--- src/rtl/ahbl_master_arbiter.sv ---
// ahbl_master_arbiter: AHB-Lite master-port arbiter. It decides which master
// owns the shared address phase and tracks the data-phase owner on its own, so
// a pipelined transfer always completes on the master that issued it.
// Policy: one fixed high-priority master, round-robin among the others, a
// limit on consecutive granted beats, and HMASTLOCK sequences that are never
// split.
// Optional feature: define ARB_HANG_DETECT_EN to build in the bus-hang
// watchdog. Without it, hang_err is tied low.
module ahbl_master_arbiter #(
  parameter int NM             = 2,
  parameter int HIGH_PRIO      = 1,
  parameter int DEFAULT_MASTER = 0,
  parameter int MAX_HOLD       = 16,
  parameter int TIMEOUT        = 1024
) (
  input  logic                  clk,
  input  logic                  rst,
  input  logic [NM-1:0]         req,
  input  logic [NM-1:0]         lock,
  input  logic                  hready,
  output logic [NM-1:0]         grant_addr,
  output logic [NM-1:0]         grant_data,
  output logic [$clog2(NM)-1:0] addr_sel,
  output logic [$clog2(NM)-1:0] data_sel,
  output logic                  hmastlock,
  output logic [NM-1:0]         stall,
  output logic                  hang_err
);

  localparam int SW = $clog2(NM);
  // The hold counter saturates at MAX_HOLD-1, which means "the next beat is the last".
  localparam int HW = (MAX_HOLD > 1) ? $clog2(MAX_HOLD) : 1;

  // HIGH_PRIO == NM (or any out-of-range value) turns fixed priority off.
  localparam logic [NM-1:0] HP_MASK   = (HIGH_PRIO >= 0 && HIGH_PRIO < NM) ?
                                        (NM'(1) << HIGH_PRIO) : {NM{1'b0}};
  localparam logic [SW-1:0] HP_IDX    = SW'((HIGH_PRIO >= 0 && HIGH_PRIO < NM) ? HIGH_PRIO : 0);
  localparam logic [SW-1:0] DEF_IDX   = SW'(DEFAULT_MASTER);
  localparam logic [NM-1:0] DEF_GRANT = NM'(1) << DEFAULT_MASTER;
  localparam logic [HW-1:0] HOLD_LAST = HW'(MAX_HOLD - 1);

  typedef enum logic [1:0] {
    PARK   = 2'd0,
    OWN    = 2'd1,
    LOCKED = 2'd2
  } state_t;

  state_t        state_r;
  logic [HW-1:0] hold_cnt_r;
  logic [SW-1:0] rr_ptr_r;

  logic          owner_req_s;
  logic          owner_lock_s;
  logic          hold_last_s;
  logic [NM-1:0] arb_req_s;
  logic          win_valid_s;
  logic [SW-1:0] win_idx_s;
  logic          win_hp_s;
  state_t        rearb_state_s;
  logic [NM-1:0] rearb_grant_s;
  logic [SW-1:0] rearb_sel_s;
  logic [SW-1:0] rearb_rr_s;

  // The high-priority master wins outright. Otherwise scan round-robin,
  // starting just after the last round-robin winner. The high-priority master
  // is excluded implicitly because it is not requesting on that path.
  function automatic logic [SW:0] pick_winner(input logic [NM-1:0] r,
                                              input logic [SW-1:0] ptr);
    logic [SW:0] res;
    int          c;
    res = '0;
    if ((r & HP_MASK) != {NM{1'b0}}) begin
      res = {1'b1, HP_IDX};
    end else begin
      for (int k = 1; k <= NM; k++) begin
        c = (int'(ptr) + k) % NM;
        if (!res[SW] && r[c]) begin
          res = {1'b1, SW'(c)};
        end else begin
          res = res;
        end
      end
    end
    return res;
  endfunction

  // Compute the next-owner candidate and the outcome of a re-arbitration.
  always_comb begin
    owner_req_s  = req[addr_sel];
    owner_lock_s = lock[addr_sel];
    hold_last_s  = (hold_cnt_r >= HOLD_LAST);
    // When parked, every requester is a candidate (including the park master).
    // Otherwise the current owner competes only by keeping its grant.
    arb_req_s    = (state_r == PARK) ? req : (req & ~grant_addr);
    {win_valid_s, win_idx_s} = pick_winner(arb_req_s, rr_ptr_r);
    win_hp_s     = win_valid_s && HP_MASK[win_idx_s];
    if (win_valid_s) begin
      rearb_state_s = OWN;
      rearb_grant_s = NM'(1) << win_idx_s;
      rearb_sel_s   = win_idx_s;
    end else begin
      rearb_state_s = PARK;
      rearb_grant_s = DEF_GRANT;
      rearb_sel_s   = DEF_IDX;
    end
    rearb_rr_s = (win_valid_s && !win_hp_s) ? win_idx_s : rr_ptr_r;
  end

  // Arbitration FSM. It also registers the grant, select, lock and data-phase
  // outputs. Nothing moves while hready is low.
  always_ff @(posedge clk) begin
    if (rst) begin
      state_r    <= PARK;
      grant_addr <= DEF_GRANT;
      addr_sel   <= DEF_IDX;
      grant_data <= {NM{1'b0}};
      data_sel   <= {SW{1'b0}};
      hmastlock  <= 1'b0;
      hold_cnt_r <= {HW{1'b0}};
      rr_ptr_r   <= {SW{1'b0}};
    end else if (hready) begin
      // The address phase accepted on this beat becomes the next data phase.
      grant_data <= grant_addr & {NM{owner_req_s}};
      data_sel   <= owner_req_s ? addr_sel : {SW{1'b0}};
      case (state_r)
        PARK: begin
          if (win_valid_s) begin
            state_r    <= rearb_state_s;
            grant_addr <= rearb_grant_s;
            addr_sel   <= rearb_sel_s;
            hold_cnt_r <= {HW{1'b0}};
            rr_ptr_r   <= rearb_rr_s;
          end else begin
            state_r <= PARK;
          end
        end
        OWN: begin
          if (owner_lock_s) begin
            state_r    <= LOCKED;
            hmastlock  <= 1'b1;
            hold_cnt_r <= {HW{1'b0}};
          end else if (!owner_req_s || (hold_last_s && win_valid_s)) begin
            state_r    <= rearb_state_s;
            grant_addr <= rearb_grant_s;
            addr_sel   <= rearb_sel_s;
            hold_cnt_r <= {HW{1'b0}};
            rr_ptr_r   <= rearb_rr_s;
          end else if (!hold_last_s) begin
            hold_cnt_r <= hold_cnt_r + HW'(1);
          end else begin
            hold_cnt_r <= hold_cnt_r;
          end
        end
        LOCKED: begin
          // The hold limit does not apply here. Once the lock is released,
          // an idle owner hands over on the same beat.
          if (!owner_lock_s) begin
            hmastlock  <= 1'b0;
            hold_cnt_r <= {HW{1'b0}};
            if (!owner_req_s) begin
              state_r    <= rearb_state_s;
              grant_addr <= rearb_grant_s;
              addr_sel   <= rearb_sel_s;
              rr_ptr_r   <= rearb_rr_s;
            end else begin
              state_r <= OWN;
            end
          end else begin
            state_r <= LOCKED;
          end
        end
        default: begin
          state_r    <= PARK;
          grant_addr <= DEF_GRANT;
          addr_sel   <= DEF_IDX;
          hmastlock  <= 1'b0;
          hold_cnt_r <= {HW{1'b0}};
        end
      endcase
    end else begin
      state_r <= state_r;
    end
  end

  assign stall = req & ~grant_addr;

`ifdef ARB_HANG_DETECT_EN
  localparam int TW = $clog2(TIMEOUT + 1);
  logic [TW-1:0] hang_cnt_r;

  // Count consecutive wait states on an active data phase. The flag is sticky
  // until reset.
  always_ff @(posedge clk) begin
    if (rst) begin
      hang_cnt_r <= {TW{1'b0}};
      hang_err   <= 1'b0;
    end else if (hready) begin
      hang_cnt_r <= {TW{1'b0}};
    end else if (grant_data != {NM{1'b0}} && !hang_err) begin
      hang_cnt_r <= hang_cnt_r + TW'(1);
      if (hang_cnt_r == TW'(TIMEOUT - 1)) begin
        hang_err <= 1'b1;
      end else begin
        hang_err <= hang_err;
      end
    end else begin
      hang_cnt_r <= hang_cnt_r;
    end
  end
`else
  // Watchdog not built: the flag stays low. TIMEOUT is only meaningful when
  // the watchdog exists.
  assign hang_err = (TIMEOUT < 0);
`endif

endmodule
--- config.mk ---
export PLATFORM = ihp-sg13g2
export DESIGN_NAME = ahbl_master_arbiter
export DESIGN_NICKNAME = d
export VERILOG_FILES = /design/src/rtl/ahbl_master_arbiter.sv
export SDC_FILE = /design/constraint.sdc
export NUM_CORES = 1
export LEC_CHECK = 0
export ABC_AREA = 1
export BUFFER_PORTS_ARGS = -buffer_cell sg13g2_buf_4
export CORE_AREA = 25 25 88 91
export CTS_CLUSTER_DIAMETER = 40
export DETAILED_ROUTE_END_ITERATION = 16
export DIE_AREA = 0 0 113 116
export HOLD_SLACK_MARGIN = 0.03
export PLACE_DENSITY_LB_ADDON = 0.15
export RECOVER_POWER = 50
export REMOVE_ABC_BUFFERS = 1
export SETUP_SLACK_MARGIN = 0.3
export SYNTH_ARGS = -nofsm -noshare
export SYNTH_HDL_FRONTEND = slang
export SYNTH_SLANG_ARGS = --single-unit
--- constraint.sdc ---
create_clock -name clk -period 2.2 [get_ports clk]
set_clock_uncertainty 0.1 [all_clocks]
set_input_delay 0.22 -clock clk [delete_from_list [all_inputs] [get_ports clk]]
set_output_delay 0.22 -clock clk [all_outputs]
set_load 0.01 [all_outputs]
; Word level (Yosys, flattened, before mapping)
; Cells that the tools add are included.
[totals]
ff_bits = 14
input_bits = 7
elab_cells = 103
[op_classes]
addsub = 3
magnitude_cmp = 5
eq_ne = 10
shift = 1
n_mux = 55
n_bitwise = 6
reduce_logical = 15
[ops]
columns = cell, n
row1 = two-way mux 2 bit, 16
row2 = two-way mux 1 bit, 28
row3 = two-way mux 4 bit, 5
row4 = "inequality test 2 bit, second input constant", 6
row5 = case mux 2 bit (3 select lines), 2
row6 = case mux 4 bit (3 select lines), 1
row7 = case mux 1 bit (3 select lines), 3
row8 = AND reduction 4 bit, 2
row9 = AND reduction 7 bit, 1
row10 = "< comparator 2 x 3 -> 1 bit, second input constant", 2
row11 = AND reduction 6 bit, 1
row12 = "adder 4 x 1 -> 4 bit, second input constant", 1
row13 = AND 2 bit, 2
row14 = ">= comparator 4 bit, second input constant", 1
row15 = logical AND 1 bit, 4
row16 = "< comparator 1 x 2 -> 1 bit, second input constant", 2
row17 = "inequality test 4 bit, second input constant", 1
row18 = zero test 1 bit, 3
row19 = "inequality test 3 bit, second input constant", 1
row20 = nonzero test 3 bit, 1
row21 = "adder 1 bit, second input constant", 2
row22 = "AND 1 bit, first input constant", 2
row23 = "equality test 2 x 1 -> 1 bit, second input constant", 1
row24 = "equality test 2 bit, second input constant", 1
row25 = 6 further kinds, 6

; Depth between registers and ports, before layout
[logic_depth]
ltp_word = 21
mapped_depth = 11
mapped_depth_nobuf = 11

; Worst setup path before layout
; Ideal clock, no wire load.
[synth_path]
kind = reg-to-reg
from = register grant_addr[1]
to = register hold_cnt_r[1]
setup_time_ps = 119
arrival_ps = 967
setup_slack_ps = 1015
stages_incl_launch_ff = 8
n_path_buf = 0
cell_sequence = dfrbpq_1 o21ai_1 a21oi_2 nor2b_2 nand2_2 nand2b_1 nand2_1 nor2_2
[synth_between]
elab_chain_len = 17
word_cells_on_any_way = 23
cone_classes = eq/ne (2) / mux (14) / bitwise (2) / reduce/logical (5)
[synth_lines]
columns = item, line
row1 = start: declaration, 21  ; output logic [NM-1:0] grant_addr,
row2 = start signal: assignment, 129  ; grant_addr <= rearb_grant_s;
row3 = start signal: assignment, 144  ; grant_addr <= rearb_grant_s;
row4 = start signal: assignment, 162  ; grant_addr <= rearb_grant_s;
row5 = NOT 2 bit *, 94  ; arb_req_s = (state_r == PARK) ? req : (req & ~grant_addr);
row6 = AND 2 bit *, 94
row7 = two-way mux 2 bit *, 94
row8 = two-way mux 1 bit (implied by the code) (3 in series), 77  ; if (!res[SW] && r[c]) begin
row9 = two-way mux 2 bit, 77
row10 = two-way mux 2 bit, 72  ; if ((r & HP_MASK) != {NM{1'b0}}) begin
row11 = zero test 1 bit, 77
row12 = logical AND 1 bit, 77
row13 = two-way mux 2 bit, 77
row14 = two-way mux 2 bit *, 72
row15 = logical AND 1 bit, 142  ; end else if (!owner_req_s || (hold_last_s && win_valid_s)) begin
row16 = logical OR 1 bit, 142
row17 = two-way mux 4 bit, 142
row18 = two-way mux 4 bit, 138  ; if (owner_lock_s) begin
row19 = case mux 4 bit (3 select lines), 125  ; case (state_r)
row20 = end signal: assignment, 131  ; hold_cnt_r <= {HW{1'b0}};
row21 = end signal: assignment, 141  ; hold_cnt_r <= {HW{1'b0}};
row22 = end signal: assignment, 146  ; hold_cnt_r <= {HW{1'b0}};
row23 = end: declaration, 49  ; logic [HW-1:0] hold_cnt_r;
; Mark *: on every way between the ends. The rest lies on a longest branch, timed or not. The select of a mux whose other input is x is not followed.
; A chain may end at the register's enable or synchronous reset.

; Final worst setup path
[layout_path]
from = register grant_addr[1]
to = register grant_addr[1]
[layout_between]
elab_chain_len = 17
word_cells_on_any_way = 28
cone_classes = eq/ne (2) / shift (1) / mux (18) / bitwise (2) / reduce/logical (5)
[layout_lines]
columns = item, line
row1 = NOT 2 bit *, 94
row2 = AND 2 bit *, 94
row3 = two-way mux 2 bit *, 94
row4 = two-way mux 1 bit (implied by the code) (3 in series), 77
row5 = two-way mux 2 bit, 77
row6 = two-way mux 2 bit, 72
row7 = zero test 1 bit, 77
row8 = logical AND 1 bit, 77
row9 = two-way mux 2 bit, 77
row10 = two-way mux 2 bit *, 72
row11 = left shift 1 x 1 -> 2 bit, 99  ; rearb_grant_s = NM'(1) << win_idx_s;
row12 = two-way mux 2 bit, 97  ; if (win_valid_s) begin
row13 = two-way mux 2 bit (on tied branches), "160, 142"
row14 = two-way mux 2 bit (on tied branches), "157, 138"
row15 = case mux 2 bit (3 select lines), 125
; Marked as above.

==> flow_summary.ini <==
[outcome]
status = complete, no violations

[logic_synthesis]
avgSynthCellArea_um2 = 12.91
ys_ff_latch = 12
synth_mux_area_frac = 0
synth_ff_type = dfrbpq_1
ys_types = 24
synth_comb_area_leader = simple AND/OR/NAND/NOR gates
synth-simple-area-share = 0.3443
yosys.area.top_type_share = 0.4101
synth.area.top_cells = dfrbpq_1 (41%), nand2_1 (12%), a21oi_1 (7.6%)
yosys_warnings = 1
syn_inst = 111
yosysSeqAreaShare = 0.4101
synth-compound-area-share = 0.1468
synth_most_common_cell = nand2_1
netlist_area_mm2 = 0.001433
yosys.area.top_type = dfrbpq_1
synth_xor_area_frac = 0.03038
synthTopCellsByCount = nand2_1 (24), nor2_1 (14), a21oi_1 (12), dfrbpq_1 (12), inv_1 (10)

[worst_setup_path]
crit_fanout = 6
required_ps = 2150
arrival_ps = 1340
cp_cell_sequence = buf_1 -> o21ai_1 -> inv_2 -> o21ai_1 -> a21oi_2 -> nand2_1 -> nand2_1 -> a21oi_2
slowest_stage = o21ai_1
critical-path-max-stage-delay_ps = 310
path_class = flip-flop to flip-flop
startpoint_type = flip-flop
end_kind = flip-flop

[clock_network]
path_clk_slew_ps = 80
cts_setup_buffers = 0
cts_resized = 0
clock_latency_ps = 170
htree_levels = 1
cts-root-buf = buf_2
numCtsBuffers = 3
hold_buffers = 0
cts_tree = built
cts.sinks = 12
max-clock-path-buffers = 2

[final_layout]
fin_cells = 139
num_antenna_cells = 0
drive_above_1_share = 0.1727
fin_area_mm2 = 0.001722
finalNetCount = 148
syn_to_final_growth_pct = 20.13

[place]
place.gp.congestion = 0.5332
dp_slack_ps = 829.2
place.port_buffers = 15
place_hpwl_um = 2242
placed_cells_incl_taps = 136
place_area_mm2 = 0.001724

[global_route]
track_usage = 0.03014
grt_pass1_vias = 791
overflow = 0
grt_max_degree = 9
antenna_found_initial = 0
grt_pass1_wl_um = 4500

[sta]
rsz0062_at_grt = false
hold_violations = 0
slew_headroom = 0.8624
tightest_slew_ps = 344.9
finalCritPeriodShare = 0.6345
min_period_ps = 1396
slew_violations = 0
setup_ws_ps = 804.0
drv_fanout = 0
fmax_ghz = 0.7163
setup_viol = 0
fin_setup_tns_ps = 0

[floorplan]
std_cell_rows = 17
die-width_um = 113
die_h_um = 116
start_util = 0.3575
ios = 17
nWellTaps = 0
core-area_mm2 = 0.004010
die_area_mm2 = 0.01311

[power_and_ir_drop]
power_density_mw_per_mm2 = 291.7
power.leakage_uw = 0.1508
power_switching_uw = 118.4
peakVddDrop_v = 0.001302
comb_power_share = 0.211
clkPwrFrac = 0.144
seqPwrFrac = 0.645
internal_power_uw = 383.8
switching_share = 0.2356

[detailed_routing]
drt_iter0_drc = 56
remaining_drc_errors = 0
ant_nets = 0
avgViaCountPerCell = 5.266
drt-total-wl_um = 2627
dr_total_vias = 732
post_drt_wl_per_cell_um = 18.90
dr.pass1.iters = 4

[run]
drv_cap = 0

[worst_hold_path]
hp-class = primary input to flip-flop
## per-stage QoR
step           utilization  power [uW]  hold slack [ps]
2_1_floorplan            -       398.2            163.8
3_3_place_gp        0.4299       440.1            177.4
3_5_place_dp        0.4299       440.2            177.0
4_1_cts             0.4367       510.4            98.70
5_1_grt             0.4294       530.7            94.71
6_report            0.4294       502.3            104.1
## power by group through the flow
stage                     Sequential (uW)  Combinational [uW]  Clock (uW)
after floorplan                       331                67.2           0
after global placement                331                 109           0
after detailed placement              331                 110           0
after CTS                             324                 110        75.6
after global routing                  325                 122        83.7
final                                 324                 106        72.2
## layout by cell type (no fill, tap or decap)
| cell type | n |
|---|---|
| xnor2_1 | 1 |
| tielo | 1 |
| buf_1 | 5 |
| nor2b_1 | 1 |
| dfrbpq_1 | 12 |
| xor2_1 | 2 |
| inv_2 | 2 |
| tiehi | 12 |
| nand3_1 | 4 |
| nand2b_2 | 1 |
| nor2_2 | 4 |
| nor3_1 | 3 |
| nand2_2 | 2 |
| nor2b_2 | 1 |
| buf_2 | 3 |
| nand2_1 | 24 |
| buf_4 | 8 |
| inv_1 | 10 |
| nand4_1 | 2 |
| nand2b_1 | 2 |
| nor2_1 | 14 |
| a21oi_1 | 12 |
| nand3b_1 | 1 |
| dlygate4sd2_1 | 3 |
| a21o_1 | 1 |
| o21ai_1 | 5 |
| a21oi_2 | 3 |
## routing by layer
metal | global-route usage | vias up | wire length [um]
Metal1 | - | 407 | -
Metal2 | 0.06364 | 313 | 1155
Metal3 | 0.05711 | 12 | 1423
Metal4 | 0 | 0 | 48
Metal5 | 0 | - | 0
## cell families (layout without fill, tap and decap cells)
family | Yosys count | in the layout
other | 2 | 13
XOR/XNOR | 3 | 3
flip-flops | 12 | 12
AO/OA/AOI/OAI | 21 | 21
AND/OR/NAND/NOR | 59 | 59
buffers and inverters | 14 | 31
## final timing paths
path | from | end | slack, ps | cells past startpoint
setup / recovery | grant_addr[1] | grant_addr[1] | 800 | 8
hold / removal | rst | data_sel | 100 | 2
setup reg to reg | grant_addr[1] | grant_addr[1] | 800 | 8
hold reg to reg | hold_cnt_r[3] | hold_cnt_r[3] | 190 | 2
## final cells by class
| class | instances | area, um^2 |
|---|---|---|
| Fill cell | 245 | 2288 |
| Multi-Input combinational cell | 83 | 747.5 |
| Sequential cell | 12 | 587.9 |
| Timing Repair Buffer | 16 | 196.0 |
| Tie cell | 13 | 94.35 |
| Inverter | 12 | 68.95 |
| Clock buffer | 3 | 27.22 |
## critical path: cells and delay by family (launching register included)
family	cells	cell delay [ps]
AOI/OAI and AO/OA	4	570
buffers and inverters	2	260
DFF	1	230
and+or+nand+nor	2	130
## state kept, by name, indices dropped and copies added, names as in the netlist
register,flops
hold_cnt_r,4
grant_addr,2
grant_data,2
state_r,2
data_sel,1
hmastlock,1
(Power assumes the default switching activity.)
